`config.mk`:
```
export PLATFORM = asap7
export DESIGN_NAME = adaptive_signal_ctrl
export DESIGN_NICKNAME = d
export VERILOG_FILES = /design/src/rtl/tl_pkg.sv /design/src/rtl/phase_timer.sv /design/src/rtl/adaptive_signal_ctrl.sv
export SDC_FILE = /design/constraint.sdc
export NUM_CORES = 1
export LEC_CHECK = 0
export BUFFER_PORTS_ARGS = -buffer_cell BUFx2_ASAP7_75t_R
export CORE_ASPECT_RATIO = 1.5
export CORE_MARGIN = 3
export CORE_UTILIZATION = 45
export CORNER = BC
export DETAILED_ROUTE_END_ITERATION = 8
export PLACE_DENSITY = 0.78
export SYNTH_ARGS = -nofsm -noshare
export SYNTH_HDL_FRONTEND = slang
export SYNTH_SLANG_ARGS = --single-unit
export TNS_END_PERCENT = 30
```
`constraint.sdc`:
```
# times in ps, capacitances in fF
create_clock -name clk -period 330 [get_ports clk]
set_clock_uncertainty 5 [all_clocks]
set_input_delay 66 -clock clk [delete_from_list [all_inputs] [get_ports clk]]
set_output_delay 66 -clock clk [all_outputs]
set_load 1 [all_outputs]
```
`src/rtl/tl_pkg.sv`:
```
// Shared definitions for the adaptive traffic signal controller: state/phase
// codes, light encodings and the routing context carried between phases.
package tl_pkg;

  // Enum values double as the externally visible phase codes.
  typedef enum logic [3:0] {
    ST_INIT  = 4'd0,
    ST_M_G   = 4'd1,
    ST_M_Y   = 4'd2,
    ST_M_L   = 4'd3,
    ST_CLR   = 4'd4,
    ST_S_G   = 4'd5,
    ST_S_Y   = 4'd6,
    ST_P_G   = 4'd7,
    ST_EMG_M = 4'd8,
    ST_EMG_S = 4'd9
  } state_e;

  localparam logic [3:0] M_GREEN  = 4'b0001;
  localparam logic [3:0] M_YELLOW = 4'b0010;
  localparam logic [3:0] M_LEFT   = 4'b1100;
  localparam logic [3:0] M_RED    = 4'b0100;

  localparam logic [2:0] S_GREEN  = 3'b001;
  localparam logic [2:0] S_YELLOW = 3'b010;
  localparam logic [2:0] S_RED    = 3'b100;

  // Where the cycle goes after the next yellow/all-red.
  typedef struct packed {
    logic left_done;    // main left already served this main window
    logic emg_rel;      // current yellow follows an emergency release
    logic resume_main;  // all-red hands over to main green, else secondary
  } route_t;

endpackage

```
`src/rtl/phase_timer.sv`:
```
// Tick-gated phase timer: duration is latched on load and held for the whole
// phase; done fires on the tick that completes the last unit.
module phase_timer #(
  parameter int TIME_W = 6
) (
  input  logic              clk,
  input  logic              rst,
  input  logic              tick,
  input  logic              load,
  input  logic [TIME_W-1:0] dur_in,
  output logic              done,
  output logic [TIME_W-1:0] remain
);

  logic [TIME_W-1:0] timer_q, timer_d;
  logic [TIME_W-1:0] dur_q, dur_d;

  always_comb begin
    // NOTE: defaults first so every path assigns both signals and no latch is inferred.
    timer_d = timer_q;
    dur_d   = dur_q;
    if (load) begin
      dur_d   = dur_in;
      timer_d = '0;
    end else if (tick && (timer_q < dur_q)) begin
      timer_d = timer_q + TIME_W'(1);
    end
  end

  always_ff @(posedge clk) begin
    // NOTE: non-blocking assignments for state so all flops update from pre-edge values.
    if (rst) begin
      timer_q <= '0;
      dur_q   <= '0;
    end else begin
      timer_q <= timer_d;
      dur_q   <= dur_d;
    end
  end

  // A zero duration (untimed phases) never completes.
  assign done   = tick && (dur_q != '0) && (timer_q == dur_q - TIME_W'(1));
  assign remain = dur_q - timer_q;

endmodule

```
`src/rtl/adaptive_signal_ctrl.sv`:
```
// Demand-adaptive two-road signal controller with main left turn, pedestrian
// phase and emergency preemption that always passes through yellow and all-red.
module adaptive_signal_ctrl
  import tl_pkg::*;
#(
  parameter int CNT_W   = 3,
  parameter int TIME_W  = 6,
  parameter int BASE_MG = 20,
  parameter int BASE_ML = 4,
  parameter int BASE_SG = 10,
  parameter int BASE_PG = 8,
  parameter int SHIFT   = 2,
  parameter int MAX_T   = 40,
  parameter int YEL_T   = 3,
  parameter int CLR_T   = 1
) (
  input  logic              clk,
  input  logic              rst,
  input  logic              tick,
  input  logic [CNT_W-1:0]  main_num,
  input  logic [CNT_W-1:0]  left_num,
  input  logic [CNT_W-1:0]  sec_num,
  input  logic [CNT_W-1:0]  p_num,
  input  logic              m_emergency,
  input  logic              s_emergency,
  output logic [3:0]        m_LRYG,
  output logic [2:0]        s_RYG,
  output logic              ped,
  output logic [3:0]        phase,
  output logic [TIME_W-1:0] remain
);

  localparam int SUM_W = TIME_W + CNT_W;

  state_e            state_q, state_d;
  route_t            route_q, route_d;
  logic              tmr_done;
  logic [TIME_W-1:0] dur_in;
  logic              emg;

  // Sum is formed wide enough that the demand term cannot wrap before clamping.
  function automatic logic [TIME_W-1:0] green_dur(input int base, input logic [CNT_W-1:0] num);
    logic [SUM_W-1:0] sum;
    sum = SUM_W'(base) + (SUM_W'(num) << SHIFT);
    if (sum > SUM_W'(MAX_T)) sum = SUM_W'(MAX_T);
    if (sum == '0) sum = SUM_W'(1);
    return sum[TIME_W-1:0];
  endfunction

  assign emg = m_emergency | s_emergency;

  always_ff @(posedge clk) begin
    if (rst) begin
      state_q <= ST_INIT;
      route_q <= '0;
    end else begin
      state_q <= state_d;
      route_q <= route_d;
    end
  end

  always_comb begin
    state_d = state_q;
    unique case (state_q)
      ST_INIT:  state_d = ST_M_G;
      ST_M_G:   if (emg || tmr_done) state_d = ST_M_Y;
      ST_M_Y:   if (tmr_done) state_d = (emg || route_q.emg_rel || route_q.left_done ||
                                         left_num == '0) ? ST_CLR : ST_M_L;
      ST_M_L:   if (emg) state_d = ST_M_Y;
                else if (tmr_done) state_d = ST_CLR;
      ST_CLR:   if (tmr_done) begin
                  if (m_emergency)            state_d = ST_EMG_M;
                  else if (s_emergency)       state_d = ST_EMG_S;
                  else if (route_q.resume_main) state_d = ST_M_G;
                  else                        state_d = ST_S_G;
                end
      ST_S_G:   if (emg || tmr_done) state_d = ST_S_Y;
      ST_S_Y:   if (tmr_done) state_d = (emg || route_q.emg_rel || p_num == '0) ? ST_CLR : ST_P_G;
      ST_P_G:   if (emg || tmr_done) state_d = ST_CLR;
      ST_EMG_M: if (!m_emergency) state_d = ST_M_Y;
      ST_EMG_S: if (!s_emergency) state_d = ST_S_Y;
      default:  state_d = ST_CLR;
    endcase
  end

  // Routing context and the duration to latch, both keyed on the phase being entered.
  always_comb begin
    route_d = route_q;
    dur_in  = '0;
    case (state_d)
      ST_M_G: begin
        route_d.left_done = 1'b0;
        dur_in = green_dur(BASE_MG, main_num);
      end
      ST_M_L: begin
        route_d.left_done = 1'b1;
        dur_in = green_dur(BASE_ML, left_num);
      end
      ST_S_G: dur_in = green_dur(BASE_SG, sec_num);
      ST_P_G: dur_in = green_dur(BASE_PG, p_num);
      ST_M_Y, ST_S_Y: begin
        if (state_q == ST_EMG_M || state_q == ST_EMG_S) route_d.emg_rel = 1'b1;
        dur_in = TIME_W'(YEL_T);
      end
      ST_CLR: begin
        route_d.resume_main = route_q.emg_rel || state_q == ST_S_Y || state_q == ST_P_G;
        route_d.emg_rel     = 1'b0;
        dur_in = TIME_W'(CLR_T);
      end
      default: dur_in = '0;
    endcase
  end

  phase_timer #(.TIME_W(TIME_W)) u_timer (
    .clk    (clk),
    .rst    (rst),
    .tick   (tick),
    .load   (state_d != state_q),
    .dur_in (dur_in),
    .done   (tmr_done),
    .remain (remain)
  );

  always_comb begin
    m_LRYG = M_RED;
    s_RYG  = S_RED;
    ped    = 1'b0;
    phase  = state_q;
    case (state_q)
      ST_M_G:   m_LRYG = M_GREEN;
      ST_M_Y:   m_LRYG = M_YELLOW;
      ST_M_L:   m_LRYG = M_LEFT;
      ST_S_G:   s_RYG  = S_GREEN;
      ST_S_Y:   s_RYG  = S_YELLOW;
      ST_P_G:   ped    = 1'b1;
      ST_EMG_M: m_LRYG = M_GREEN;
      ST_EMG_S: s_RYG  = S_GREEN;
      default:  ;
    endcase
  end

endmodule

```
After elaboration in Yosys (flattened, before gate mapping)
Index checks and enable logic that the tools add are counted.

word-level totals
  register bits = 19
  input port bits = 17
  output and inout port bits = 18
  word-level logic and storage cells = 99

operators by class
  add/sub/neg operators = 7
  $lt $le $gt $ge = 5
  equal/unequal tests = 19
  muxes and demuxes = 35
  bitwise logic cells = 1
  reduce and logical (&&, ||, !) cells = 26

operator list
  kind                                                              count
  4-bit two-way mux                                                 12
  6-bit two-way mux                                                 8
  4-bit case mux with 10 select lines                               1
  9-bit zero test                                                   4
  9-bit two-way mux                                                 4
  6-bit case mux with 6 select lines                                1
  4-bit by 3-bit == test with 1-bit output (second input constant)  8
  6-bit > comparator (second input constant)                        4
  4-bit by 2-bit == test with 1-bit output (second input constant)  4
  4-bit by 5-bit adder with 6-bit output (first input constant)     2
  4-bit case mux with 3 select lines                                1
  4-bit by 1-bit == test with 1-bit output (second input constant)  2
  4-bit == test (second input constant)                             2
  1-bit logical OR                                                  8
  2-bit OR reduction                                                4
  3-bit by 5-bit adder with 6-bit output (first input constant)     1
  5-bit by 5-bit adder with 6-bit output (first input constant)     1
  6-bit by 1-bit adder with 6-bit output (second input constant)    1
  6-bit == test                                                     1
  3-bit zero test                                                   2
  6-bit less-than comparator                                        1
  3-bit two-way mux                                                 2
  3-bit case mux with 2 select lines                                1
  6-bit nonzero test                                                1
  12 further kinds                                                  17

Longest topological paths before layout
Gate-level depths: netlist of run 1.

  depth in word-level cells = 12
  mapped depth = 17
  depth with buffers taken out = 16

Modules after synthesis
From an unflattened synthesis of run 1, not the netlist that was laid out.

second synthesis, totals
  cells, all modules = 255
  area total of the unflattened synthesis = 29.831 um^2

by module, submodules not included
  module                times used  cells each  area each (um^2)  sequential area each (um^2)
  adaptive_signal_ctrl  1           137         15.630            2.041
  phase_timer           1           118         14.201            3.499

Worst setup path before layout of run 1
No wires, ideal clock.

  kind = reg2reg
  start point = register u_timer.dur_q[0]
  end point = register u_timer.timer_q[5]
  library setup time = 15.3 ps
  arrival = 340.9 ps
  required time = 309.7 ps
  setup slack = -31.2 ps
  cell stages (with the launch flop) = 18
  buffers on the path = 1
  period minus slack after synthesis = 361.2 ps
  cells stage by stage = DFFHQNx1 > BUFx6f > INVx1 > NOR2x1 > FAx1 > INVx1 > FAx1 > INVx1 > FAx1 > FAx1 > INVx1 > FAx1 > OR3x1 > OR2x2 > OR3x1 > OR3x1 > XOR2x2 > AND3x1

between the ends
  cells in the longest elaborated chain, start to end = 8
  elaborated cells on any way between the ends = 19
  those cells by class = add/sub: 1; order compare: 1; eq/ne: 2; mux: 9; reduce/logical: 6

ends and longest elaborated chain
  item                                                                                      line                         text
  from (decl)                                                                               phase_timer.sv:16            logic [TIME_W-1:0] dur_q, dur_d;
  from (signal assigned)                                                                    phase_timer.sv:37            dur_q <= dur_d;
  6-bit by 1-bit subtractor with 6-bit output / 6-bit nonzero test (equally long branches)  phase_timer.sv:42            assign done = tick && (dur_q != '0) && (timer_q == dur_q - TIME_W'(1));
  6-bit == test / 1-bit logical AND (equally long branches)                                 phase_timer.sv:42
  1-bit logical AND                                                                         phase_timer.sv:42
  4-bit two-way mux / 1-bit logical OR (equally long branches)                              --
  4-bit two-way mux, on equally long branches                                               --
  4-bit case mux with 10 select lines                                                       adaptive_signal_ctrl.sv:64   unique case (state_q)
  4-bit inequality test                                                                     adaptive_signal_ctrl.sv:118  .load (state_d != state_q),
  2-bit OR reduction (no source line)                                                       --
  to (signal assigned)                                                                      phase_timer.sv:36            timer_q <= timer_d;
  to (decl)                                                                                 phase_timer.sv:15            logic [TIME_W-1:0] timer_q, timer_d;

Parallel ways exist; a longest one is shown, timed or not.
A chain may end at the register's enable or synchronous reset.

Worst setup path after layout of run 1
  start point = register u_timer.dur_q[0]
  end point = output remain[5]

between the ends
  cells in the longest elaborated chain, start to end = 1

ends and longest elaborated chain
  item              line                        text
  6-bit subtractor  phase_timer.sv:43           assign remain = dur_q - timer_q;
  to (decl)         adaptive_signal_ctrl.sv:30  output logic [TIME_W-1:0] remain

No other way between the ends.

==> impl_metrics.env, run 1 <==
export IMPL_status="finished, violations left"
export IMPL_violations="setup timing"
export IMPL_cpMostUsedCell="FAx1"
export IMPL_ir_drop_mv=2.76
export IMPL_dp_slack_ps=-10.9
export IMPL_avgSynthCellArea_um2=0.120
export IMPL_cp_startpoint="u_timer.dur_q[0]"
export IMPL_clk_latency_ps=34
export IMPL_fmax_mhz=2940
export IMPL_root_buffer="BUFx2"
export IMPL_nFillCells=363
export IMPL_period_minus_slack_ps=340
export IMPL_viasPerCell=6.44
export IMPL_nets=308
export IMPL_async_flop_share_pct=0
export IMPL_rr_startpoint="u_timer.dur_q[0]"
export IMPL_setup_ws_ps=-9.84
export IMPL_cp_slowest_cell="DFFHQNx1"
export IMPL_synth_most_common_cell="INVx1"
export IMPL_drt_pre_antenna_iters=2
export IMPL_synthTopCellsByCount="32 x INVx1, 19 x DFFHQNx1, 16 x NAND2x1"
export IMPL_ys_flop_type="DFFHQNx1"
export IMPL_grt_pass1_wl_mm=1.04
export IMPL_worstPathCellList="INVx2 -> NOR2x1 -> FAx1 -> INVx1 -> FAx1 -> INVx1 -> FAx1 -> FAx1 -> INVx1 -> FAx1 -> INVx1 -> BUFx3"
export IMPL_netlist_cell_type_count=44
export IMPL_rr_worst_depth=16
export IMPL_seq_area_frac_synth_pct=19.3
export IMPL_ant_nets=0
export IMPL_pin_count=35
export IMPL_power_density_nw_per_um2=15300
export IMPL_vias=2287
export IMPL_fp_coreArea_um2=61.2
export IMPL_fin_crit_sh_pct=103
export IMPL_setup_viol=2
export IMPL_leakage_uw=0.0223
export IMPL_rsz0062_at_grt="yes"
export IMPL_start_util_pct=47.0
export IMPL_grt_pass1_vias=2229
export IMPL_start_kind="flop"
export IMPL_hp_class="flop to flop"
export IMPL_h_tree_depth=1
export IMPL_die_y_um=15.8
export IMPL_end_kind="output pin"
export IMPL_syn_to_final_growth_pct=19.3
export IMPL_seq_area_um2=5.54
export IMPL_grt_usage_pct=4.00
export IMPL_critPathRequiredTime_ps=259
export IMPL_numCtsBuffers=3
export IMPL_die_area_um2=198
export IMPL_cp_num_cells=12
export IMPL_critPathMaxStageDelay_ps=44
export IMPL_cp_endpoint="remain[5]"
export IMPL_critPathKind="flop to output pin"
export IMPL_synth_top_area_share_pct=19.3
export IMPL_p_total_uw=524
export IMPL_ys_seq_elements=19
export IMPL_syn_inst=239
export IMPL_maxSlewViolCount=0
export IMPL_routed_wl_um=643
export IMPL_dp_hpwl_um=563
export IMPL_r2r_slack_ps=-7
export IMPL_routabilityCongestion=0.544
export IMPL_clock_sinks=19
export IMPL_grt_max_degree=13
export IMPL_cp_top_family="adder cells"
export IMPL_antennaDiodeCount=0
export IMPL_ctsHoldBuffers=0
export IMPL_clkTransAtPathRegs_ps=23
export IMPL_hold_viol_final=0
export IMPL_wl_per_cell_um=1.81
export IMPL_critPathBufInv=6
export IMPL_multi_input_area_um2=20.8
export IMPL_drc=0
export IMPL_worstPathMaxFanout=2
export IMPL_drive_gt1_share_pct=44.2
export IMPL_cts_tree="built"
export IMPL_max_cap_violations=0
export IMPL_synthTopCellsByArea="DFFHQNx1 19%, XNOR2x2 6.7%, INVx1 4.9%, NAND2x1 4.9%, AND3x1 4.3%"
export IMPL_grt_overflow=0
export IMPL_io_buffers=34
export IMPL_r2r_end="u_timer.timer_q[5]"
export IMPL_dr_first_iter_drc_count=80
export IMPL_relSlewSlack_pct=79.6
export IMPL_ys_warn_count=1
export IMPL_fp_dieW_um=12.5
export IMPL_netlist_area_um2=28.8
export IMPL_arrival_ps=269
export IMPL_synth_nets=261
export IMPL_rows=35
export IMPL_yosysTopAreaCell="DFFHQNx1"
export IMPL_cts_buffer_depth=2
export IMPL_worst_pin_slew_ps=65.1
export IMPL_setup_tns_ps=-16.5
==> routing by layer <==
metal	track usage, %	routed length [um]
M2	7.25	202
M3	8.77	343
M4	1.11	49
M5	2.18	48
M6	0	0
M7	0	0
==> cell usage in the layout, fill, tap and decap left out, types with 2 or more instances in the layout <==
| cell type | netlist | layout |
|---|---|---|
| OA222x2 | 5 | 5 |
| XNOR2x2 | 12 | 12 |
| AOI21x1 | 7 | 7 |
| DFFHQNx1 | 19 | 19 |
| OA31x2 | 2 | 2 |
| AO21x1 | 9 | 9 |
| INVx2 | 1 | 2 |
| AND5x1 | 2 | 2 |
| OAI21x1 | 6 | 6 |
| FAx1 | 5 | 5 |
| AND5x2 | 2 | 2 |
| AND3x1 | 14 | 14 |
| OR3x1 | 12 | 12 |
| XOR2x2 | 2 | 2 |
| AND4x1 | 8 | 8 |
| OA21x2 | 10 | 10 |
| BUFx3 | 0 | 20 |
| OR3x2 | 2 | 2 |
| AOI221x1 | 3 | 3 |
| OA211x2 | 5 | 5 |
| OR4x1 | 5 | 5 |
| AND2x2 | 13 | 13 |
| BUFx2 | 8 | 37 |
| NOR3x1 | 4 | 4 |
| NOR2x1 | 10 | 10 |
| OR2x2 | 6 | 6 |
| AOI211x1 | 2 | 2 |
| INVx1 | 32 | 31 |
| NAND2x1 | 16 | 16 |
==> what timing repair did <==
item	in CTS	in global routing
gates resized for setup	1	0
setup buffers	0	0
pin swaps	0	1
setup endpoints to repair	2	4
==> worst min-delay path by stage <==
stage	startpoint	endpoint	slack [ps]	depth (start not counted)
finish	route_q[2]	route_q[2]	40	2
global placement	route_q[2]	route_q[2]	40	2
global route	rst	phase[0]	41	2
detailed placement	route_q[2]	route_q[2]	40	2
floorplan	route_q[2]	route_q[2]	39	2
CTS	route_q[2]	route_q[2]	41	2
==> metrics by stage <==
step / instance area, um^2 / instances / hold slack (ps) / util [%]
2_1_floorplan: 28.8 / 239 / 39.4 / -
3_3_place_gp: 34.0 / 351 / 40.1 / 55.5
3_5_place_dp: 34.0 / 351 / 40.3 / 55.5
4_1_cts: 34.3 / 355 / 40.8 / 56.0
5_1_grt: 34.3 / 355 / 40.6 / 56.0
6_report: 34.3 / 355 / 40.4 / 56.0
==> cell families (layout without fill, tap and decap cells) <==
logic type	after synthesis	in the layout	synth area share, %
and+or+nand+nor	99	99	34.3
AOI/OAI and AO/OA	58	58	26.7
buffers and inverters	44	90	8.42
DFF	19	19	19.3
xor gates and xnor gates	14	14	7.81
adders and majority gates	5	5	3.55
==> flip-flops by register name (all words and copies together) (netlist names) <==
name             flops
u_timer.timer_q      6
u_timer.dur_q        6
route_q              3
phase                4
==> worst register-to-register path, stage by stage, from the launching register on <==
cell and delay, ps:
DFFHQNx1 44, INVx2 10, NOR2x1 11, FAx1 17
INVx1 12, FAx1 17, INVx1 13, FAx1 24
FAx1 18, INVx1 14, FAx1 15, OR3x1 25
OR2x2 19, OR3x1 22, OR3x1 24, XOR2x2 26
AND3x1 17
==> where the power goes <==
group	leakage, uW	internal, uW	switching, uW
logic	0.0190	174	174
clock network	0.000174	16.2	26.5
registers	0.00310	114	19.9
total	0.0223	303	221
==> final cells by class <==
class	instances	area share [%]
Clock buffer	4	0.850
Inverter	33	4.29
Multi-Input combinational cell	176	60.6
Sequential cell	19	16.2
Tap cell	70	5.95
Timing Repair Buffer	53	12.1
No activity file was read; power rests on OpenSTA's default activity.
==> run 2, diff against run 1 <==
- CELL_PAD_IN_SITES_DETAIL_PLACEMENT: not set -> 0
- CELL_PAD_IN_SITES_GLOBAL_PLACEMENT: not set -> 1
- CORE_UTILIZATION: 45 -> 40
- PLACE_DENSITY: 0.78 -> 0.86
==> run 2 against run 1 <==
Against the previous run: the run still ends with setup timing unresolved; first-iteration DRC count shrank 38%; setup slack lost 1.7 ps; power is essentially flat; design area is essentially flat; sequential power is essentially flat; register-to-register slack is essentially flat; via count shrank 1.1%; utilization shrank 5.9 points; hold slack gained 0.87 ps; cell count grew 0.85%; critical path type unchanged; critical endpoint unchanged.
==> impl_metrics.env, run 2 (synthesis results as in run 1) <==
export IMPL_status="finished, violations left"
export IMPL_violations="setup timing"
export IMPL_nFillCells=411
export IMPL_setup_viol=2
export IMPL_max_cap_violations=0
export IMPL_critPathBufInv=6
export IMPL_grt_usage_pct=3.80
export IMPL_drive_gt1_share_pct=44.0
export IMPL_fin_crit_sh_pct=104
export IMPL_power_density_nw_per_um2=15300
export IMPL_viasPerCell=6.32
export IMPL_setup_ws_ps=-11.6
export IMPL_syn_to_final_growth_pct=19.4
export IMPL_clk_latency_ps=34
export IMPL_multi_input_area_um2=20.8
export IMPL_routed_wl_um=663
export IMPL_grt_pass1_vias=2186
export IMPL_io_buffers=34
export IMPL_holdWs_ps=41.3
export IMPL_seq_area_um2=5.54
export IMPL_rows=37
export IMPL_root_buffer="BUFx2"
export IMPL_fp_dieW_um=12.9
export IMPL_die_area_um2=212
export IMPL_cts_buffer_depth=2
export IMPL_critPathRequiredTime_ps=259
export IMPL_cpMostUsedCell="FAx1"
export IMPL_dp_hpwl_um=574
export IMPL_ir_drop_mv=2.93
export IMPL_setup_tns_ps=-18.6
export IMPL_maxSlewViolCount=0
export IMPL_cts_tree="built"
export IMPL_ant_nets=0
export IMPL_arrival_ps=271
export IMPL_routabilityCongestion=0.555
export IMPL_grt_max_degree=13
export IMPL_grt_overflow=0
export IMPL_clkTransAtPathRegs_ps=23
export IMPL_numCtsBuffers=3
export IMPL_h_tree_depth=1
export IMPL_period_minus_slack_ps=342
export IMPL_hp_class="flop to flop"
export IMPL_worstPathMaxFanout=2
export IMPL_nets=307
export IMPL_critPathMaxStageDelay_ps=43
export IMPL_grt_pass1_wl_mm=1.03
export IMPL_fmax_mhz=2930
export IMPL_start_kind="flop"
export IMPL_end_kind="output pin"
export IMPL_wl_m2_um=214
export IMPL_leakage_uw=0.0222
export IMPL_drt_pre_antenna_iters=2
export IMPL_dr_first_iter_drc_count=50
export IMPL_vias=2262
export IMPL_pin_count=35
export IMPL_critPathKind="flop to output pin"
export IMPL_post_cts_setup_buffers=0
export IMPL_hold_viol_final=0
export IMPL_start_util_pct=42.0
export IMPL_die_y_um=16.4
export IMPL_worstPathCellList="INVx2 -> NOR2x1 -> FAx1 -> INVx1 -> FAx1 -> INVx1 -> FAx1 -> FAx1 -> INVx1 -> FAx1 -> INVx1 -> BUFx3"
export IMPL_final_cell_mix="37 x BUFx2, 31 x INVx1, 19 x BUFx3, 19 x DFFHQNx1, 16 x NAND2x1"
export IMPL_cp_top_family="adder cells"
export IMPL_drc=0
export IMPL_clock_sinks=19
export IMPL_wl_per_cell_um=1.85
export IMPL_fin_area_um2=34.3
export IMPL_fp_coreArea_um2=68.5
export IMPL_dr_wl_m3_um=358
export IMPL_cp_slowest_cell="DFFHQNx1"
export IMPL_worst_pin_slew_ps=64.1
export IMPL_ctsHoldBuffers=0
export IMPL_relSlewSlack_pct=80.0
export IMPL_wl_m4_um=47
export IMPL_final_common_cell="BUFx2"
export IMPL_placed_cell_area_um2=34.0
export IMPL_antennaDiodeCount=0
export IMPL_rsz0062_at_grt="yes"
-- run 2: timing repair --
action	CTS	global route
gates cloned	0	0
resized for setup	1	0
pin swaps	0	3
endpoints found under the setup margin	2	4
endpoints found under the hold margin	0	0
-- run 2: metal layers --
layer  GRT usage, %  vias to the layer above  share of wire [%]
M1                -                      927                  -
M3             8.69                      103                 54
M5             2.05                        0                6.5
M4            0.869                       29                7.1
M2             6.66                     1203                 32
M6                0                        0                  0
M7                0                        -                  0
-- run 2: through the flow --
stage / instances / total power (uW) / util, % / setup slack, ps
6_report: 358 / 524 / 50.1 / -11.6
5_1_grt: 358 / 545 / 50.1 / -27.3
4_1_cts: 358 / 527 / 50.1 / -16.3
3_5_place_dp: 354 / 485 / 49.6 / -12.4
3_3_place_gp: 354 / 483 / 49.6 / -7.94
2_1_floorplan: 239 / 416 / - / -28.5
-- run 2: area by class of cell --
type                            instances  share of cell area [%]
Timing Repair Buffer                   52                    11.9
Multi-Input combinational cell        176                    60.6
Clock buffer                            4                   0.850
Tap cell                               74                    6.29
Inverter                               33                    4.29
Sequential cell                        19                    16.1
-- run 2: path summary, 6_finish.rpt --
| path | startpoint | end | slack, ps | depth (start not counted) |
|---|---|---|---|---|
| max reg2reg | u_timer.dur_q[0] | u_timer.timer_q[5] | -7 | 16 |
| min reg2reg | route_q[2] | route_q[2] | 41 | 2 |
| max | u_timer.dur_q[0] | remain[5] | -12 | 12 |
| min | route_q[2] | route_q[2] | 41 | 2 |
-- run 2: report_power, final --
group          total, uW  internal (uW)  switching [uW]
Combinational        346            173             173
Sequential           135            114            21.1
Clock               43.2           16.2            27.0
-- run 2: tightest hold or removal path, delay by kind of cell (launching register included) --
family           cells  cell delay, ps
AO/OA/AOI/OAI        1               7
flip-flops           1              41
AND/OR/NAND/NOR      1              12
==> run 3, diff against run 2 <==
- ABC_AREA: not set -> 0
- CORE_UTILIZATION: 40 -> 35
- CTS_CLUSTER_DIAMETER: not set -> 25
- PLACE_DENSITY: 0.86 -> 0.78
==> run 3 against run 2 <==
Against the previous run: the run still ends with setup timing unresolved; via count increased by 1.4%; design area increased by 0.98%; utilization decreased by 6.4 points; register-to-register slack about the same; global-route usage decreased by 0.21 points; hold slack got worse by 3.3 ps; sequential share of layout area decreased by 0.16 points; sequential cell count unchanged; wire length increased by 2.1%; clock power increased by 65%; critical path type unchanged; largest cell class unchanged.
==> impl_metrics.env, run 3 (synthesis results as in run 1) <==
export IMPL_leakage_uw=0.0223
export IMPL_rr_worst_depth=16
export IMPL_ant_nets=0
export IMPL_setup_tns_ps=-17.1
export IMPL_fin_crit_sh_pct=103
export IMPL_p_total_uw=552
export IMPL_rows=40
export IMPL_ctsHoldBuffers=0
export IMPL_cp_slowest_cell="DFFHQNx1"
export IMPL_clkTransAtPathRegs_ps=17
export IMPL_ir_drop_mv=3.70
export IMPL_use_m2_pct=6.72
export IMPL_routed_wl_um=677
export IMPL_grt_overflow=0
export IMPL_maxSlewViolCount=0
export IMPL_period_minus_slack_ps=341
export IMPL_seq_area_um2=5.54
export IMPL_hp_class="input port to flop"
export IMPL_clock_sinks=19
export IMPL_io_buffers=34
export IMPL_h_tree_depth=1
export IMPL_dr_first_iter_drc_count=46
export IMPL_wl_per_cell_um=1.87
export IMPL_drive_gt1_share_pct=43.8
export IMPL_critPathMaxStageDelay_ps=42
export IMPL_fmax_mhz=2930
export IMPL_clk_latency_ps=39
export IMPL_critPathBufInv=6
export IMPL_rsz0062_at_grt="yes"
export IMPL_drc=0
export IMPL_antennaDiodeCount=0
export IMPL_grt_pass1_wl_mm=1.08
export IMPL_setup_ws_ps=-10.8
export IMPL_cp_startpoint="u_timer.dur_q[0]"
export IMPL_syn_to_final_growth_pct=20.5
export IMPL_holdWs_ps=38.0
export IMPL_status="finished, violations left"
export IMPL_routabilityCongestion=0.550
export IMPL_cp_endpoint="remain[5]"
export IMPL_rr_startpoint="u_timer.dur_q[0]"
export IMPL_cts_tree="built"
export IMPL_viasPerCell=6.32
export IMPL_nFillCells=454
export IMPL_grt_usage_pct=3.59
export IMPL_pin_count=35
export IMPL_cp_top_family="adder cells"
export IMPL_cts_buffer_depth=2
export IMPL_violations="setup timing"
export IMPL_busiest_layer="M3"
export IMPL_vias=2294
export IMPL_final_cell_mix="33 x BUFx2, 31 x INVx1, 19 x DFFHQNx1"
export IMPL_cpMostUsedCell="FAx1"
export IMPL_multi_input_area_um2=20.8
export IMPL_post_cts_setup_buffers=0
export IMPL_final_common_cell="BUFx2"
export IMPL_worst_pin_slew_ps=62.9
export IMPL_arrival_ps=270
export IMPL_worstPathMaxFanout=2
export IMPL_grt_pass1_vias=2176
export IMPL_power_density_nw_per_um2=15900
export IMPL_worstPathCellList="INVx2 -> NOR2x1 -> FAx1 -> INVx1 -> FAx1 -> INVx1 -> FAx1 -> FAx1 -> INVx1 -> FAx1 -> INVx1 -> BUFx3"
export IMPL_nets=306
export IMPL_dp_cells=359
export IMPL_dp_hpwl_um=578
export IMPL_end_kind="output pin"
export IMPL_instances_no_fill=363
export IMPL_root_buffer="BUFx4"
export IMPL_r2r_slack_ps=-6
export IMPL_cp_num_cells=12
export IMPL_max_cap_violations=0
export IMPL_r2r_end="u_timer.timer_q[5]"
export IMPL_fp_dieW_um=13.4
export IMPL_critPathKind="flop to output pin"
export IMPL_critPathRequiredTime_ps=259
export IMPL_setup_viol=2
export IMPL_drt_pre_antenna_iters=4
export IMPL_numCtsBuffers=3
export IMPL_start_kind="flop"
export IMPL_start_util_pct=36.3
export IMPL_relSlewSlack_pct=80.3
export IMPL_die_y_um=17.1
export IMPL_fp_coreArea_um2=79.3
export IMPL_hold_viol_final=0
export IMPL_grt_max_degree=13
export IMPL_grt_use_m4_pct=1.05
export IMPL_die_area_um2=229
export IMPL_grtUsagem3_pct=7.78
run 3: cell count changes in the layout (fill, tap and decap cells not counted), sizes merged:
cell	change
BUF	-1
run 3: per-stage QoR:
stage | worst slack (ps) | area [um^2] | utilization [%]
5_1_grt | -27.4 | 34.7 | 43.7
3_3_place_gp | -9.28 | 34.1 | 43.0
3_5_place_dp | -11.5 | 34.1 | 43.0
2_1_floorplan | -28.5 | 28.8 | -
6_report | -10.8 | 34.7 | 43.7
4_1_cts | -13.1 | 34.7 | 43.7
run 3: worst min path at each step:
| stage | start | end | slack (ps) | cells past startpoint |
|---|---|---|---|---|
| 2_1_floorplan | route_q[2] | route_q[2] | 39 | 2 |
| 6_report | rst | phase[3] | 38 | 2 |
| 3_5_place_dp | route_q[2] | route_q[2] | 40 | 2 |
| 4_1_cts | rst | phase[0] | 37 | 2 |
| 3_3_place_gp | route_q[2] | route_q[2] | 41 | 2 |
| 5_1_grt | rst | phase[3] | 37 | 2 |
run 3: routing by layer:
layer,vias up,wire length (um),share of wire (%)
M7,-,0,0
M6,0,0,0
M5,0,37,5.5
M4,28,46,6.8
M3,104,365,54
M2,1237,227,34
M1,925,-,-
run 3: timing repair:
action / 4_1_cts / 5_1_grt
gates resized for setup: 1 / 0
endpoints found under the setup margin: 2 / 4
pin swaps: 1 / 2
run 3: cell type report:
type,instances,share of cell area (%)
inverter,33,4.25
multi-input combinational,176,60.0
timing repair buffer,51,11.5
clock buffer,4,1.56
sequential,19,16.0
tap,80,6.73
run 3: power breakdown:
| part | switching, uW | internal, uW | total [uW] |
|---|---|---|---|
| Sequential | 20.0 | 114 | 134 |
| Clock | 29.2 | 42.2 | 71.4 |
| Combinational | 174 | 173 | 347 |
